[config.mk]
export PLATFORM = ihp-sg13g2
export DESIGN_NAME = multicycle_alu_flat
export DESIGN_NICKNAME = d
export VERILOG_FILES = /design/src/rtl/multicycle_alu_if.sv /design/src/rtl/multicycle_alu.sv /design/src/flat_wrapper.sv
export SDC_FILE = /design/constraint.sdc
export NUM_CORES = 1
export LEC_CHECK = 0
export BUFFER_PORTS_ARGS = -buffer_cell sg13g2_buf_2
export CORE_MARGIN = 35
export CORE_UTILIZATION = 43
export CTS_CLUSTER_SIZE = 7
export DETAILED_ROUTE_END_ITERATION = 16
export GPL_TIMING_DRIVEN = 0
export SETUP_SLACK_MARGIN = 0.1
export SLEW_MARGIN = 20
export SYNTH_ARGS = -nofsm -noshare
export SYNTH_HDL_FRONTEND = slang
export SYNTH_SLANG_ARGS = --single-unit
[constraint.sdc]
create_clock -name clk -period 6.5 [get_ports clk]
set_input_delay 1.3 -clock clk [delete_from_list [all_inputs] [get_ports clk]]
set_output_delay 1.3 -clock clk [all_outputs]
set_load 0.01 [all_outputs]
[src/rtl/multicycle_alu_if.sv]
// Start/done request bundle for the multicycle ALU.
// The requester drives through master; the ALU receives through slave.
interface multicycle_alu_if #(
  parameter int WIDTH = 32
);
  logic             start;
  logic [3:0]       ALUCtrl;
  logic [WIDTH-1:0] inputA;
  logic [WIDTH-1:0] inputB;
  logic             busy;
  logic             done;
  logic [WIDTH-1:0] ALUResult;
  logic [WIDTH-1:0] resultHi;
  logic             zero;
  logic             overflow;
  logic             divZero;

  modport master (
    output start, ALUCtrl, inputA, inputB,
    input  busy, done, ALUResult, resultHi,
    input  zero, overflow, divZero
  );

  modport slave (
    input  start, ALUCtrl, inputA, inputB,
    output busy, done, ALUResult, resultHi,
    output zero, overflow, divZero
  );
endinterface

[src/rtl/multicycle_alu.sv]
// EX-stage ALU: single-cycle logic/arith ops plus iterative signed mul/div.
// Define MULTICYCLE_ALU_DIV_EN to build the restoring divider (opcode 1001).
module multicycle_alu #(
  parameter  int WIDTH = 32,
  localparam int CNT_W = $clog2(WIDTH) + 1
) (
  input  logic            clk,
  input  logic            rst,
  multicycle_alu_if.slave bus
);
  localparam int W = WIDTH;
  localparam logic [3:0] OP_AND = 4'b0000;
  localparam logic [3:0] OP_OR  = 4'b0001;
  localparam logic [3:0] OP_ADD = 4'b0010;
  localparam logic [3:0] OP_SUB = 4'b0110;
  localparam logic [3:0] OP_SLT = 4'b0111;
  localparam logic [3:0] OP_NOR = 4'b1100;
  localparam logic [3:0] OP_MUL = 4'b1000;
`ifdef MULTICYCLE_ALU_DIV_EN
  localparam logic [3:0] OP_DIV = 4'b1001;
`endif

  typedef enum logic [1:0] {
    S_IDLE,
    S_BUSY,
    S_DONE
  } state_e;

  state_e           state_q, state_d;
  logic [CNT_W-1:0] cnt_q, cnt_d;
  logic [2*W-1:0]   p_q, p_d;
  logic [W-1:0]     m_q, m_d;
  logic             neg_q, neg_d;
  logic [W-1:0]     res_q, res_d;
  logic [W-1:0]     hi_q, hi_d;
  logic             zero_q, zero_d;
  logic             ov_q, ov_d;
  logic             dz_q, dz_d;

  logic           accept, multi, last;
  logic [W-1:0]   a, b, abs_a, abs_b;
  logic [W-1:0]   sum, dif, sc_res;
  logic           sc_ov;
  logic [W:0]     macc;
  logic [2*W-1:0] mstep, pnext, prod;

  assign a      = bus.inputA;
  assign b      = bus.inputB;
  assign abs_a  = a[W-1] ? -a : a;
  assign abs_b  = b[W-1] ? -b : b;
  assign accept = bus.start & (state_q != S_BUSY);
  assign last   = (state_q == S_BUSY) &&
                  (cnt_q == CNT_W'(W - 1));

`ifdef MULTICYCLE_ALU_DIV_EN
  logic           div_q, div_d;
  logic           sa_q, sa_d;
  logic [W-1:0]   rsh, quo, rem, dres, drem;
  logic [W:0]     rdif;
  logic [2*W-1:0] dstep;

  assign multi = (bus.ALUCtrl == OP_MUL) ||
                 (bus.ALUCtrl == OP_DIV);
  // Remainder stays below the divisor, so W bits hold the shifted value.
  assign rsh   = {p_q[2*W-2:W], p_q[W-1]};
  assign rdif  = {1'b0, rsh} - {1'b0, m_q};
  assign dstep = {rdif[W] ? rsh : rdif[W-1:0],
                  p_q[W-2:0], ~rdif[W]};
  assign pnext = div_q ? dstep : mstep;
  assign quo   = pnext[W-1:0];
  assign rem   = pnext[2*W-1:W];
  assign dres  = (m_q == '0) ? '1 :
                 (neg_q ? -quo : quo);
  assign drem  = sa_q ? -rem : rem;
`else
  assign multi = (bus.ALUCtrl == OP_MUL);
  assign pnext = mstep;
`endif

  assign sum   = a + b;
  assign dif   = a - b;
  assign macc  = {1'b0, p_q[2*W-1:W]} +
                 (p_q[0] ? {1'b0, m_q} : '0);
  assign mstep = {macc, p_q[W-1:1]};
  assign prod  = neg_q ? -pnext : pnext;

  always_comb begin
    sc_res = '0;
    sc_ov  = 1'b0;
    unique case (bus.ALUCtrl)
      OP_ADD: begin
        sc_res = sum;
        sc_ov  = (a[W-1] == b[W-1]) &&
                 (sum[W-1] != a[W-1]);
      end
      OP_SUB: begin
        sc_res = dif;
        sc_ov  = (a[W-1] != b[W-1]) &&
                 (dif[W-1] != a[W-1]);
      end
      OP_AND: sc_res = a & b;
      OP_OR:  sc_res = a | b;
      OP_NOR: sc_res = ~(a | b);
      OP_SLT: sc_res = {{(W-1){1'b0}},
                        $signed(a) < $signed(b)};
      default: ;
    endcase
  end

  always_ff @(posedge clk or posedge rst) begin
    if (rst) state_q <= S_IDLE;
    else     state_q <= state_d;
  end

  always_comb begin
    state_d = state_q;
    unique case (state_q)
      S_IDLE:
        if (accept)
          state_d = multi ? S_BUSY : S_DONE;
      S_BUSY:
        if (last) state_d = S_DONE;
      S_DONE:
        state_d = !accept ? S_IDLE :
                  (multi ? S_BUSY : S_DONE);
      default: state_d = S_IDLE;
    endcase
  end

  always_comb begin
    bus.busy = (state_q == S_BUSY);
    bus.done = (state_q == S_DONE);
  end

  always_comb begin
    cnt_d  = cnt_q;
    p_d    = p_q;
    m_d    = m_q;
    neg_d  = neg_q;
    res_d  = res_q;
    hi_d   = hi_q;
    zero_d = zero_q;
    ov_d   = ov_q;
    dz_d   = dz_q;
`ifdef MULTICYCLE_ALU_DIV_EN
    div_d  = div_q;
    sa_d   = sa_q;
`endif
    if (accept) begin
      cnt_d = '0;
      neg_d = a[W-1] ^ b[W-1];
      m_d   = abs_a;
      p_d   = {{W{1'b0}}, abs_b};
`ifdef MULTICYCLE_ALU_DIV_EN
      div_d = (bus.ALUCtrl == OP_DIV);
      sa_d  = a[W-1];
      if (bus.ALUCtrl == OP_DIV) begin
        m_d = abs_b;
        p_d = {{W{1'b0}}, abs_a};
      end
`endif
      if (!multi) begin
        res_d  = sc_res;
        hi_d   = '0;
        zero_d = (sc_res == '0);
        ov_d   = sc_ov;
        dz_d   = 1'b0;
      end
    end else if (state_q == S_BUSY) begin
      cnt_d = cnt_q + 1'b1;
      p_d   = pnext;
      if (last) begin
        res_d = prod[W-1:0];
        hi_d  = prod[2*W-1:W];
        ov_d  = 1'b0;
        dz_d  = 1'b0;
`ifdef MULTICYCLE_ALU_DIV_EN
        if (div_q) begin
          res_d = dres;
          hi_d  = drem;
          dz_d  = (m_q == '0);
        end
`endif
        zero_d = (res_d == '0);
      end
    end
  end

  always_ff @(posedge clk or posedge rst) begin
    if (rst) begin
      cnt_q  <= '0;
      p_q    <= '0;
      m_q    <= '0;
      neg_q  <= 1'b0;
      res_q  <= '0;
      hi_q   <= '0;
      zero_q <= 1'b0;
      ov_q   <= 1'b0;
      dz_q   <= 1'b0;
`ifdef MULTICYCLE_ALU_DIV_EN
      div_q  <= 1'b0;
      sa_q   <= 1'b0;
`endif
    end else begin
      cnt_q  <= cnt_d;
      p_q    <= p_d;
      m_q    <= m_d;
      neg_q  <= neg_d;
      res_q  <= res_d;
      hi_q   <= hi_d;
      zero_q <= zero_d;
      ov_q   <= ov_d;
      dz_q   <= dz_d;
`ifdef MULTICYCLE_ALU_DIV_EN
      div_q  <= div_d;
      sa_q   <= sa_d;
`endif
    end
  end

  assign bus.ALUResult = res_q;
  assign bus.resultHi  = hi_q;
  assign bus.zero      = zero_q;
  assign bus.overflow  = ov_q;
  assign bus.divZero   = dz_q;
endmodule

[src/flat_wrapper.sv]
// flat-port wrapper written by rule: the top's interface ports become plain ports
module multicycle_alu_flat 
#(
  parameter  int WIDTH = 32,
  localparam int CNT_W = $clog2(WIDTH) + 1
)
  (clk, rst, bus_start, bus_ALUCtrl, bus_inputA, bus_inputB, bus_busy, bus_done, bus_ALUResult, bus_resultHi, bus_zero, bus_overflow, bus_divZero);
  multicycle_alu_if #(.WIDTH(WIDTH)) bus_i ();
  input  logic clk;
  input  logic rst;
  input wire logic [$bits(bus_i.start)-1:0] bus_start;
  input wire logic [$bits(bus_i.ALUCtrl)-1:0] bus_ALUCtrl;
  input wire logic [$bits(bus_i.inputA)-1:0] bus_inputA;
  input wire logic [$bits(bus_i.inputB)-1:0] bus_inputB;
  output wire logic [$bits(bus_i.busy)-1:0] bus_busy;
  output wire logic [$bits(bus_i.done)-1:0] bus_done;
  output wire logic [$bits(bus_i.ALUResult)-1:0] bus_ALUResult;
  output wire logic [$bits(bus_i.resultHi)-1:0] bus_resultHi;
  output wire logic [$bits(bus_i.zero)-1:0] bus_zero;
  output wire logic [$bits(bus_i.overflow)-1:0] bus_overflow;
  output wire logic [$bits(bus_i.divZero)-1:0] bus_divZero;
  assign bus_i.start = bus_start;
  assign bus_i.ALUCtrl = bus_ALUCtrl;
  assign bus_i.inputA = bus_inputA;
  assign bus_i.inputB = bus_inputB;
  assign bus_busy = bus_i.busy;
  assign bus_done = bus_i.done;
  assign bus_ALUResult = bus_i.ALUResult;
  assign bus_resultHi = bus_i.resultHi;
  assign bus_zero = bus_i.zero;
  assign bus_overflow = bus_i.overflow;
  assign bus_divZero = bus_i.divZero;
  multicycle_alu #(.WIDTH(WIDTH)) u_core (.clk(clk), .rst(rst), .bus(bus_i));
endmodule
[ihp-sg13g2_excerpts/config.mk]
# From ihp-sg13g2/config.mk (excerpt)
# A value set with ?= is a default, which the design's own settings replace.
export DONT_USE_CELLS += \
sg13g2_lgcp_1 \
sg13g2_sighold \
sg13g2_slgcp_1 \
sg13g2_dfrbp_2
export MIN_ROUTING_LAYER    ?= Metal2
export MAX_ROUTING_LAYER    ?= Metal5
[ihp-sg13g2_excerpts/tech.lef]
# From ihp-sg13g2/lef/sg13g2_tech.lef (excerpt)
LAYER Metal1
  TYPE ROUTING ;
  DIRECTION HORIZONTAL ;
  PITCH 0.42 ;
  WIDTH 0.16 ;
END Metal1
LAYER Metal2
  TYPE ROUTING ;
  DIRECTION VERTICAL ;
  PITCH 0.48 ;
  WIDTH 0.20 ;
END Metal2
LAYER Metal3
  TYPE ROUTING ;
  DIRECTION HORIZONTAL ;
  PITCH 0.42 ;
  WIDTH 0.20 ;
END Metal3
LAYER Metal4
  TYPE ROUTING ;
  DIRECTION VERTICAL ;
  PITCH 0.48 ;
  WIDTH 0.20 ;
END Metal4
LAYER Metal5
  TYPE ROUTING ;
  DIRECTION HORIZONTAL ;
  PITCH 0.42 ;
  WIDTH 0.20 ;
END Metal5
# From ihp-sg13g2/lef/sg13g2_stdcell.lef (excerpt)
SITE CoreSite
  CLASS CORE ;
  SIZE 0.48 BY 3.78 ;
END CoreSite
[ihp-sg13g2_excerpts/setRC.tcl]
# From ihp-sg13g2/setRC.tcl (excerpt)
# kohm/um and pF/um, for estimates until the routed wires are extracted.
set_layer_rc -layer Metal2 -resistance 2.53519E-03 -capacitance 1.69121E-04
set_layer_rc -layer Metal3 -resistance 1.54329E-03 -capacitance 1.82832E-04
set_layer_rc -layer Metal4 -resistance 6.31424E-04 -capacitance 1.66454E-04
set_layer_rc -layer Metal5 -resistance 6.84051E-04 -capacitance 8.57431E-05
set_wire_rc -signal -resistance 2.07259E-03 -capacitance 1.73072E-04
set_wire_rc -clock -resistance 2.48603E-03 -capacitance 1.44812E-04
[ihp-sg13g2_excerpts/cells.lib]
/* Excerpt of the cell library that the flow read, with its values unchanged. It holds, for a
   selection of cell families, the type with the most total area after synthesis of run 1. Some
   cells of the worst setup path after synthesis of run 1 are included. Delay tables are given for
   some arcs of that path. Of an arc's conditions, only those that set its delay on the path are
   kept. Further tables are examples, with their first few index points only. Everything else is
   left out. */
/* ihp-sg13g2/lib/sg13g2_stdcell_typ_1p20V_25C.lib */
library (sg13g2_stdcell_typ_1p20V_25C) {
  delay_model : table_lookup;
  capacitive_load_unit (1,pf);
  leakage_power_unit : "1pW";
  time_unit : "1ns";
  voltage_unit : "1V";
  nom_temperature : 25;
  nom_voltage : 1.2;
  operating_conditions (sg13g2_stdcell_typ_1p20V_25C) {
    process : 1;
    temperature : 25;
    voltage : 1.2;
  }
  lu_table_template (TIMING_DELAY_7x7ds1) {
    variable_1 : input_net_transition;
    variable_2 : total_output_net_capacitance;
  }
  power_lut_template (passive_POWER_7x1ds1) {
    variable_1 : input_transition_time;
  }
  cell (sg13g2_a22oi_1) {
    area : 10.8486;
    pin (Y) {
      direction : "output";
      function : "!((A1*A2)+(B1*B2))";
      timing () {
        related_pin : "A2";
        timing_sense : negative_unate;
        timing_type : combinational;
        when : "(A1 * B1)";
        cell_rise (TIMING_DELAY_7x7ds1) {
          index_1 ("0.0186, 0.0966, 0.174, 0.3294, 0.6408, 1.263, 2.5074");
          index_2 ("0.001, 0.0234, 0.039, 0.0648, 0.108, 0.18, 0.3");
          values ( \
            "0.0613914, 0.19217, 0.281642, 0.430346, 0.678371, 1.09188, 1.78201", \
            "0.0914372, 0.225951, 0.315976, 0.46448, 0.713476, 1.12657, 1.81727", \
            "0.110246, 0.254308, 0.345001, 0.493732, 0.742196, 1.15669, 1.84546", \
            "0.135567, 0.304329, 0.400462, 0.552075, 0.801306, 1.21529, 1.90483", \
            "0.166234, 0.383976, 0.495571, 0.660718, 0.918833, 1.33579, 2.02576", \
            "0.19977, 0.497113, 0.636707, 0.833165, 1.12242, 1.56313, 2.26241", \
            "0.24372, 0.647254, 0.836079, 1.09066, 1.4424, 1.95054, 2.70573" \
          );
        }
      }
    }
    pin (A1) {
      direction : "input";
      capacitance : 0.00310361;
    }
    pin (A2) {
      direction : "input";
      capacitance : 0.00309569;
    }
    pin (B1) {
      direction : "input";
      capacitance : 0.00303787;
    }
    pin (B2) {
      direction : "input";
      capacitance : 0.00301539;
    }
  }
  cell (sg13g2_and4_1) {
    area : 14.5152;
    pin (X) {
      direction : "output";
      function : "(A*B*C*D)";
      timing () {
        related_pin : "C";
        timing_sense : positive_unate;
        timing_type : combinational;
        cell_rise (TIMING_DELAY_7x7ds1) {
          index_1 ("0.0186, 0.0966, 0.174, 0.3294, 0.6408, 1.263, 2.5074");
          index_2 ("0.001, 0.0234, 0.039, 0.0648, 0.108, 0.18, 0.3");
          values ( \
            "0.135677, 0.218892, 0.264012, 0.336482, 0.456441, 0.65585, 0.988265", \
            "0.163985, 0.247489, 0.292928, 0.36531, 0.48539, 0.684994, 1.01794", \
            "0.185561, 0.270213, 0.315775, 0.388469, 0.508559, 0.708161, 1.04128", \
            "0.219531, 0.307341, 0.353256, 0.42628, 0.546785, 0.74646, 1.07889", \
            "0.270197, 0.363509, 0.410133, 0.483019, 0.603446, 0.803371, 1.13614", \
            "0.337828, 0.445484, 0.495133, 0.56716, 0.688023, 0.887675, 1.21953", \
            "0.431613, 0.562597, 0.6174, 0.694354, 0.817206, 1.01706, 1.35046" \
          );
        }
      }
    }
    pin (A) {
      direction : "input";
      capacitance : 0.00236977;
    }
    pin (B) {
      direction : "input";
      capacitance : 0.00249579;
    }
    pin (C) {
      direction : "input";
      capacitance : 0.00249119;
    }
    pin (D) {
      direction : "input";
      capacitance : 0.00249915;
    }
  }
  cell (sg13g2_dfrbpq_1) {
    area : 48.9888;
    cell_leakage_power : 510.516;
    pin (Q) {
      direction : "output";
      function : "IQ";
    }
    pin (CLK) {
      direction : "input";
      capacitance : 0.00276968;
      internal_power () {
        rise_power (passive_POWER_7x1ds1) {
          index_1 ("0.0186, 0.0966, 0.174");
          values ( \
            "0.0110468, 0.0106605, 0.0106869" \
          );
        }
      }
    }
    pin (D) {
      direction : "input";
      capacitance : 0.00141962;
    }
    pin (RESET_B) {
      direction : "input";
      capacitance : 0.00508666;
    }
    ff (IQ,IQN) {
      clear : "RESET_B'";
      clocked_on : "CLK";
      next_state : "D";
    }
  }
  cell (sg13g2_nand2_1) {
    area : 7.2576;
    cell_leakage_power : 81.2456;
    pin (Y) {
      direction : "output";
      function : "!(A*B)";
    }
    pin (A) {
      direction : "input";
      capacitance : 0.00288593;
    }
    pin (B) {
      direction : "input";
      capacitance : 0.00297812;
    }
  }
  cell (sg13g2_nor4_2) {
    area : 21.7728;
    pin (Y) {
      direction : "output";
      function : "!(A+B+C+D)";
      timing () {
        related_pin : "A";
        timing_sense : negative_unate;
        timing_type : combinational;
        cell_rise (TIMING_DELAY_7x7ds1) {
          index_1 ("0.0186, 0.0966, 0.174, 0.3294, 0.6408, 1.263, 2.5074");
          index_2 ("0.001, 0.0468, 0.078, 0.1296, 0.216, 0.36, 0.6");
          values ( \
            "0.111204, 0.386114, 0.570494, 0.875226, 1.38517, 2.23498, 3.65122", \
            "0.13666, 0.41212, 0.597162, 0.9026, 1.41326, 2.26325, 3.67965", \
            "0.153314, 0.431654, 0.616906, 0.92241, 1.43355, 2.28362, 3.69974", \
            "0.175937, 0.465974, 0.651832, 0.95763, 1.47227, 2.31937, 3.73643", \
            "0.202236, 0.523651, 0.715443, 1.02435, 1.53574, 2.3867, 3.80406", \
            "0.226634, 0.61119, 0.819002, 1.14323, 1.66535, 2.51877, 3.93516", \
            "0.251214, 0.738489, 0.981652, 1.3404, 1.89618, 2.77534, 4.20275" \
          );
        }
      }
    }
    pin (A) {
      direction : "input";
      capacitance : 0.00575888;
    }
    pin (B) {
      direction : "input";
      capacitance : 0.00571716;
    }
    pin (C) {
      direction : "input";
      capacitance : 0.00567206;
    }
    pin (D) {
      direction : "input";
      capacitance : 0.00553397;
    }
  }
  cell (sg13g2_o21ai_1) {
    area : 9.072;
    cell_leakage_power : 126.64;
    pin (Y) {
      direction : "output";
      function : "!((A1+A2)*B1)";
    }
    pin (A1) {
      direction : "input";
      capacitance : 0.00337155;
    }
    pin (A2) {
      direction : "input";
      capacitance : 0.0033406;
    }
    pin (B1) {
      direction : "input";
      capacitance : 0.00320963;
    }
  }
}
The excerpt's cells in the synthesized netlist of run 1 --
Cells by type:
- dfrbpq_1 | count 171, area of all instances 8377.1 um^2
- o21ai_1 | count 370, area of all instances 3356.6 um^2
- nand2_1 | count 302, area of all instances 2191.8 um^2
- a22oi_1 | count 82, area of all instances 889.6 um^2
- and4_1 | count 12, area of all instances 174.2 um^2
- nor4_2 | count 8, area of all instances 174.2 um^2
- types not in the excerpt (30) | count 1659, area of all instances 16284.2 um^2
- total | count 2604, area of all instances 31447.7 um^2

Slew, load and delay along the worst setup path after synthesis of run 1 --
No wires, ideal clock.
Start of the path: kind input port to flip-flop, arrival at the input port 1.3000 ns
Arcs:
- buf_2 | pins A -> X, transitions fall -> fall, slew at the input 0.0000 ns, fanout 9, load capacitance 0.0286 pF, cell delay 0.0893 ns
- xnor2_1 | pins A -> Y, transitions fall -> fall, slew at the input 0.0553 ns, fanout 3, load capacitance 0.0135 pF, cell delay 0.1418 ns
- nor4_1 | pins D -> Y, transitions fall -> rise, slew at the input 0.0998 ns, fanout 1, load capacitance 0.0031 pF, cell delay 0.1217 ns
- a221oi_1 | pins B2 -> Y, transitions rise -> fall, slew at the input 0.1226 ns, fanout 1, load capacitance 0.0022 pF, cell delay 0.0927 ns
- buf_1 | pins A -> X, transitions fall -> fall, slew at the input 0.0745 ns, fanout 6, load capacitance 0.0175 pF, cell delay 0.1176 ns
- nor4_1 | pins A -> Y, transitions fall -> rise, slew at the input 0.0633 ns, fanout 4, load capacitance 0.0124 pF, cell delay 0.2664 ns
- o21ai_1 | pins A1 -> Y, transitions rise -> fall, slew at the input 0.2657 ns, fanout 1, load capacitance 0.0026 pF, cell delay 0.1119 ns
- buf_2 | pins A -> X, transitions fall -> fall, slew at the input 0.0650 ns, fanout 5, load capacitance 0.0147 pF, cell delay 0.1012 ns
- a221oi_1 | pins B1 -> Y, transitions fall -> rise, slew at the input 0.0368 ns, fanout 2, load capacitance 0.0060 pF, cell delay 0.1463 ns
- nor3_1 | pins B -> Y, transitions rise -> fall, slew at the input 0.1452 ns, fanout 1, load capacitance 0.0028 pF, cell delay 0.0720 ns
- a21oi_1 | pins B1 -> Y, transitions fall -> rise, slew at the input 0.0453 ns, fanout 3, load capacitance 0.0090 pF, cell delay 0.1023 ns
- nor4_1 | pins B -> Y, transitions rise -> fall, slew at the input 0.1039 ns, fanout 1, load capacitance 0.0058 pF, cell delay 0.0797 ns
- nor4_2 | pins A -> Y, transitions fall -> rise, slew at the input 0.0598 ns, fanout 6, load capacitance 0.0210 pF, cell delay 0.2449 ns
- mux2_1 | pins S -> X, transitions rise -> fall, slew at the input 0.2363 ns, fanout 1, load capacitance 0.0030 pF, cell delay 0.2115 ns
- a22oi_1 | pins A2 -> Y, transitions fall -> rise, slew at the input 0.0367 ns, fanout 1, load capacitance 0.0031 pF, cell delay 0.0807 ns
- nand2_1 | pins B -> Y, transitions rise -> fall, slew at the input 0.0709 ns, fanout 2, load capacitance 0.0058 pF, cell delay 0.0732 ns
- nor4_1 | pins A -> Y, transitions fall -> rise, slew at the input 0.0500 ns, fanout 1, load capacitance 0.0025 pF, cell delay 0.1443 ns
- and4_1 | pins C -> X, transitions rise -> rise, slew at the input 0.1082 ns, fanout 1, load capacitance 0.0027 pF, cell delay 0.1736 ns
- a21o_1 | pins A1 -> X, transitions rise -> rise, slew at the input 0.0384 ns, fanout 1, load capacitance 0.0014 pF, cell delay 0.0912 ns
End of the path: data arrival time 3.7623 ns, required time 6.3833 ns, setup slack 2.6210 ns

==> impl_results.md, run 1 <==
* CTS clk-pin slew, worst paths at 30 ps
* Top post-synthesis cells by area: dfrbpq_1 27%, o21ai_1 11%, nand2_1 7.0%, buf_1 6.9%, xnor2_1 6.7%
* Slew Limit Headroom at 80.73%
* Core area at a little over 70000 um^2
* DRC at 0
* Die Width at 340.4 um
* Status: complete, but fails checks
* Vias per cell at around 6.7
* Gr ovfl total at 0
* Die H at around 340 um
* RSZ-0062 raised after global routing: false
* Synth warn at 1
* Layout Nets at 3005
* Site Rows at 70
* 1st-iter DRT viols at 1453
* Final min period at 4470 ps
* Top Ports at 140
* Period utilization at 68.77%
* DRT Pass-1 Iters at 5
* Largest net degree at the start of global routing at 17
* CTS tree: built
* Minimum hold slack at 283.0 ps
* Crit path max-delay cell type: nor4_1
* Routed wire length at 94660 um
* Setup Buffers After CTS at 0
* Post-Layout Cell Count at 2943
* Max Cap Viol at 0
* Synth top area share at 26.64%
* Fmax at 0.2237 GHz
* Failing checks: max-fanout violations
* Hold_buf cts at 0
* Post-CTS sizing at 0
* Seq cells post-synth at 171
* Path depth of the worst reg2reg path at 24
* Worst setup path category: input port to flop
* Antenna-violating nets left at 0
* Synthesized area at 31450 um^2
* Cell taking the most area after synthesis: dfrbpq_1
* Slew Limit Fails at 0
* IO Port Bufs at 87
* Gr usage total at around a tenth
* Num CTS Buffers at 49
* Post-Syn Nets at around 2700
* Tap Cells at 0
* Clock latency on the worst-skew pair at 380 ps
* Synth Instances at 2604
* Layout area overhead at 11.91%
* Post-DP HPWL at 79420 um
* WL/cell at 32.16 um
* Syn_area_per_cell at 12.08 um^2
* Power density cells at 98.63 nW/um^2
* Critical R2R Launch: u_core.p_q[0]$_DFFE_PP0P_
* CP startpoint kind: input port
* Setup crit end: u_core.bus.overflow$_DFFE_PP0P_
* Number of placed instances, taps included at roughly 2900
* Leakage power at approximately 2400 nW
* Post-route setup TNS at 0 ps
* Vias in the first global route at 18930
* CTS root buffer: buf_8
* CTS sink cnt at 171
* Library cells used by synthesis at 36
* Req. time, crit path at 6750 ps
* Reg2Reg Setup Slack at 2120 ps
* Seq/Total Area, Yosys at between 20% and 30%
* Share of post-route cells with drive strength above 1 at 7.271%
* Worst-Margin Slew at 483.1 ps
* Critical Path Fanout Max at 8
* # H-tree levels at 5
* GPL Wtd Cong at 0.5122
* CP cell instances: buf_2 -> buf_2 -> buf_1 -> a22oi_1 -> o21ai_1 -> buf_1 -> a221oi_1 -> buf_1 -> nor4_1 -> o21ai_1 -> buf_2 -> a221oi_1 -> nor3_1 -> a21oi_1 -> nor4_1 -> nor4_2 -> a22oi_1 -> buf_2 -> nor2b_1 -> a21o_1 -> a22oi_1 -> a221oi_1 -> nand2b_1
* Die footprint at 115900 um^2
* VDD IR max at 23.98 mV
* Commonest non-fill, non-tap cell in the layout: buf_1
* CP Data Arrival Time at 4720 ps
* Initial Utilization at about 44%
* Total number of vias at 19840
* Ant. Diodes at 0
* CP peak stage delay at 360 ps
* Final Hold Fails at 0
* Clk buf depth at 3
* Clock Skew at 13.23 ps
* Setup Viol. Count Final at 0
* Reg-to-reg endpoint: u_core.bus.resultHi[31]$_DFFE_PP0P_
* Setup crit end kind: flop
* Setup crit start: bus_inputB[1]
* First-pass GRT wire length at between 100000 and 150000 um
* Most common cell on crit path: buf_2
* Most frequent cells in the layout: 491 x buf_1, 370 x o21ai_1, 302 x nand2_1
* Max-fanout violation count at 1
* Initial antenna violation count at 0
* Hold crit path type: flop to flop
where the power goes:
group,total (W),internal [W],switching (W)
Sequential,0.00156,0.00153,0.0000322
Combinational,0.000808,0.000295,0.000512
Clock,0.00110,0.000736,0.000366
Total,0.00347,0.00256,0.000910
flip-flops by register name, indices dropped and copies added (netlist names):
signal	cells
u_core.bus.resultHi	32
u_core.bus.zero	1
u_core.bus.ALUResult	32
u_core.p_q	64
u_core.cnt_q	6
u_core.state_q	2
u_core.bus.overflow	1
u_core.m_q	32
u_core.neg_q	1
per-layer routing:
layer	global-route usage, %	routed length, um	share of wire [%]
Metal2	23.90	44330	47
Metal3	16.70	42560	45
Metal4	1.134	7651	8.1
Metal5	0	125	0.13
worst max-delay path, delay by kind of cell:
family	cells	cell delay [ps]
AND/OR/NAND/NOR	6	1120
buffers and inverters	7	890
AO/OA/AOI/OAI	10	1410
worst min path at each step:
| stage | cells after the start | from | slack, ps | end |
|---|---|---|---|---|
| final | 2 | u_core.bus.resultHi[10]$_DFFE_PP0P_ | 280 | u_core.bus.resultHi[10]$_DFFE_PP0P_ |
| after global routing | 2 | u_core.bus.resultHi[18]$_DFFE_PP0P_ | 300 | u_core.bus.resultHi[18]$_DFFE_PP0P_ |
| after CTS | 2 | u_core.bus.resultHi[18]$_DFFE_PP0P_ | 290 | u_core.bus.resultHi[18]$_DFFE_PP0P_ |
| after detailed placement | 2 | u_core.bus.resultHi[18]$_DFFE_PP0P_ | 280 | u_core.bus.resultHi[18]$_DFFE_PP0P_ |
| after global placement | 2 | u_core.bus.resultHi[2]$_DFFE_PP0P_ | 280 | u_core.bus.resultHi[2]$_DFFE_PP0P_ |
| after floorplan | 1 | u_core.cnt_q[5]$_DFFE_PP0P_ | 270 | u_core.cnt_q[5]$_DFFE_PP0P_ |
cell families after synthesis:
logic type | after synthesis | synth area share (%)
other | 1 | 0.02308
flip-flops | 171 | 26.64
buffers and inverters | 453 | 10.73
AO/OA/AOI/OAI | 724 | 23.10
XOR/XNOR | 228 | 10.52
multiplexers | 19 | 1.096
AND/OR/NAND/NOR | 1008 | 27.90
layout make-up:
cell class                 count  area [um^2]
buffer                       357         2850
clock buffer                  49         1504
clock inverter                11        59.88
fill                        4468        36310
inverter                      96        522.5
multi-input combinational   1979        19690
sequential                   171         8377
tie                            1        7.258
timing repair buffer         279         2183
synthesized netlist by cell type:
cell / n
nand2_1: 302
xor2_1: 82
buf_8: 5
nor2b_2: 1
a21oi_1: 155
inv_1: 96
nor3_1: 48
or3_1: 11
tielo: 1
nand2b_1: 50
xnor2_1: 146
and2_1: 61
and3_1: 13
buf_4: 15
and3_2: 2
nor3_2: 2
a22oi_1: 82
nand3_1: 123
and4_1: 12
or2_1: 36
mux2_1: 19
a21oi_2: 6
o21ai_1: 370
nor2_2: 1
nor4_1: 26
nand3b_1: 17
or4_1: 19
nand4_1: 24
buf_1: 299
nor4_2: 8
dfrbpq_1: 171
a21o_1: 48
buf_2: 38
a221oi_1: 63
nor2b_1: 53
nor2_1: 199
through the flow:
stage / area, um^2 / worst slack, ps / power [W] / util, %
floorplan: 31450 / 2086 / 0.002112 / -
global placement: 32240 / 763.1 / 0.002327 / 45.09
detailed placement: 33630 / 1683 / 0.002364 / 47.04
CTS: 35200 / 2070 / 0.003460 / 49.22
global route: 35200 / 1758 / 0.003596 / 49.22
finish: 35200 / 2030 / 0.003472 / 49.22
Power figures use the tool's default switching activity.
==> run 2: changes to the inputs <==
Clock period 6.5 ns to 3.8 ns, I/O delays scaled along.
==> run 2 against run 1 <==
The flow still finishes with violations (max-fanout violations). Sequential power rose by 71%. Cell count rose by 2.2%. Non-clock buffer count rose by 64. Clock power rose by 72%. Worst hold slack barely moved. Die area did not move. Global-route usage barely moved. Critical path type is now flop to flop. Largest cell class unchanged. Register-to-register slack got worse by 1900 ps. Design area rose by 2.1%. Sequential share of layout area fell by 0.49 points.
==> impl_results.md, run 2 (synthesis gave the netlist of run 1 again) <==
* Gr ovfl total at 0 (unchanged)
* 1st-iter DRT viols at 1538 (+5.8%)
* Initial Utilization at 43.98% (unchanged)
* Most common cell on crit path: buf_2
* Worst hold path depth at 2 (unchanged)
* CP startpoint kind: flop
* Routed wire length at 95670 um (+1.1%)
* Core area at 71510 um^2 (unchanged)
* Die H at 340.4 um (unchanged)
* RSZ-0062 raised after global routing: true
* Critical Path Fanout Max at 8 (unchanged)
* Power density cells at 166.4 nW/um^2 (+69%)
* Vias per cell at 6.670 (-1.0%)
* Site Rows at 70 (unchanged)
* Final worst-path setup slack at 192.7 ps (-1837 ps)
* First-pass GRT wire length at 137900 um (-0.32%)
* Req. time, crit path at 4040 ps (-2710 ps)
* CTS sink cnt at 171 (unchanged)
* Failing checks: max-fanout violations
* Setup crit end kind: flop
* DRT Pass-1 Iters at 5 (unchanged)
* Gr usage total at 10.21% (-0.031 points)
* Clk buf depth at 3 (unchanged)
* Routed Metal2 length at 44850 um (+1.2%)
* Leakage power at 2379 nW (-1.4%)
* Layout Nets at 3069 (+2.1%)
* Fmax at 0.2772 GHz
* Final min period at 3607 ps
* Top Ports at 140 (unchanged)
* Antenna-violating nets left at 0 (unchanged)
* WL/cell at 31.82 um (-1.1%)
* Status: complete, but fails checks
* Largest net degree at the start of global routing at 17 (unchanged)
* Pwr Total at 0.005981 W (+72%)
* Hold crit path type: flop to flop
* Clock Skew at 9.130 ps (-4.099 ps)
* CTS tree: built
* Die footprint at 115900 um^2 (unchanged)
* Clock latency on the worst-skew pair at 380 ps (about the same)
* Period utilization at between 90% and 100%
* Final Hold Fails at 0 (unchanged)
* Placed instance area at 33640 um^2 (about the same)
* Max FFs per register at 64 (unchanged)
* CP peak stage delay at 210 ps (-150 ps)
* Worst-Margin Slew at 435.0 ps (-48.12 ps)
* Slew Limit Headroom at 82.65% (+1.9 points)
* CP Data Arrival Time at 3840 ps (-880 ps)
* Post-DP HPWL at 79140 um (-0.36%)
* Commonest non-fill, non-tap cell in the layout: buf_1
* Crit path max-delay cell type: xor2_1
* # H-tree levels at 5 (unchanged)
* Total number of vias at 20060 (+1.1%)
* Initial antenna violation count at 0 (unchanged)
* Max-fanout violation count at 1 (unchanged)
* Most frequent cells in the layout: 525 x buf_1, 370 x o21ai_1, 302 x nand2_1
* IO Port Bufs at 87 (unchanged)
* Num CTS Buffers at 49 (unchanged)
* Worst setup path category: flop to flop
* VDD IR max at 5.498 mV (-77%)
* Register with the most flip-flops: u_core.p_q
* Path depth of the worst reg2reg path at 24 (unchanged)
* CP cell instances: buf_4 -> buf_4 -> buf_2 -> buf_2 -> buf_2 -> buf_4 -> buf_4 -> buf_2 -> buf_2 -> buf_4 -> a21oi_1 -> a21oi_1 -> nand2_1 -> o21ai_1 -> xor2_1 -> nand3_1 -> nor4_2 -> nand4_1 -> buf_2 -> o21ai_1 -> buf_2 -> nand4_1 -> a221oi_1 -> nand3_1
* Tap Cells at 0 (unchanged)
* Post-route setup TNS at 0 ps (unchanged)
* GPL Wtd Cong at 0.5130 (+0.16%)
* Max Cap Viol at 0 (unchanged)
* CTS root buffer: buf_8
* Setup Viol. Count Final at 0 (unchanged)
* Slew Limit Fails at 0 (unchanged)
* Share of post-route cells with drive strength above 1 at 8.746% (+1.5 points)
* Final design area excluding fillers at 35930 um^2 (+2.1%)
* Die Width at 340.4 um (unchanged)
* CTS clk-pin slew, worst paths at 30 ps (about the same)
* Ant. Diodes at 0 (unchanged)
* Metal4 wire len at 8041 um (+5.1%)
* DRC at 0 (unchanged)
* Metal3 Wirelength at 42680 um (+0.28%)
* Vias in the first global route at 18920 (-0.026%)
* Layout area overhead at 14.26%
* Pre-CTS setup slack at -494.1 ps (-2177 ps)
run 2: cell count changes in the layout (fill, tap and decap cells not counted):
| cell | change |
|---|---|
| buf_1 | +34 |
| buf_2 | +23 |
| nor4_1 | -12 |
| nor4_2 | +12 |
| buf_4 | +6 |
| a21oi_1 | -3 |
| a21oi_2 | +3 |
| nor3_1 | -3 |
| nor3_2 | +3 |
| buf_8 | +1 |
| inv_1 | -1 |
| inv_2 | +1 |
run 2: power by group:
part	switching (W)	total, W	internal [W]
clock	0.000626	0.00189	0.00126
sequential	0.0000549	0.00267	0.00261
combinational	0.000891	0.00143	0.000534
total	0.00157	0.00598	0.00441
run 2: cell type report:
type,instances,area [um^2]
sequential,171,8377
clock buffer,49,1504
buffer,357,2874
fill,4415,35570
inverter,96,524.4
multi-input combinational,1979,19860
clock inverter,11,59.88
timing repair buffer,343,2725
tie,1,7.258
run 2: worst paths after layout:
kind / to / slack [ps] / start
min: u_core.bus.resultHi[22]$_DFFE_PP0P_ / 280 / u_core.bus.resultHi[22]$_DFFE_PP0P_
max: u_core.bus.resultHi[31]$_DFFE_PP0P_ / 190 / u_core.p_q[0]$_DFFE_PP0P_
max in group asynchronous: u_core.p_q[12]$_DFFE_PP0P_ / 2210 / rst
min reg2reg: u_core.bus.resultHi[22]$_DFFE_PP0P_ / 280 / u_core.bus.resultHi[22]$_DFFE_PP0P_
min in group asynchronous: u_core.p_q[19]$_DFFE_PP0P_ / 1010 / rst
max reg2reg: u_core.bus.resultHi[31]$_DFFE_PP0P_ / 190 / u_core.p_q[0]$_DFFE_PP0P_
run 2: per-stage QoR:
| stage | utilization [%] | std cells | hold slack [ps] |
|---|---|---|---|
| after global routing | 50.25 | 3007 | 299.3 |
| final | 50.25 | 3007 | 282.6 |
| after CTS | 49.42 | 2954 | 286.8 |
| after detailed placement | 47.04 | 2883 | 278.8 |
| after global placement | 45.09 | 2691 | 275.3 |
| after floorplan | - | 2604 | 270.3 |
run 2: critical path, delay by kind of cell, from the launching register on:
kind,cells,cell delay [ps]
XOR/XNOR,1,210
buffers and inverters,12,1460
AO/OA/AOI/OAI,5,660
AND/OR/NAND/NOR,6,970
flip-flops,1,170
run 2: what timing repair did:
action,CTS,global route
setup buffers,11,53
hold endpoints to repair,0,0
pin swaps,8,41
hold buffers,0,0
resized for setup,9,34
gates cloned,0,0
endpoints found under the setup margin,13,18
run 2: layer usage:
metal   GRT usage (%)  part of all wire (%)  up-vias
Metal5              0                  0.11        -
Metal4          1.058                   8.4       11
Metal3          16.52                    45      922
Metal2          24.07                    47     9366
Metal1              -                     -     9759
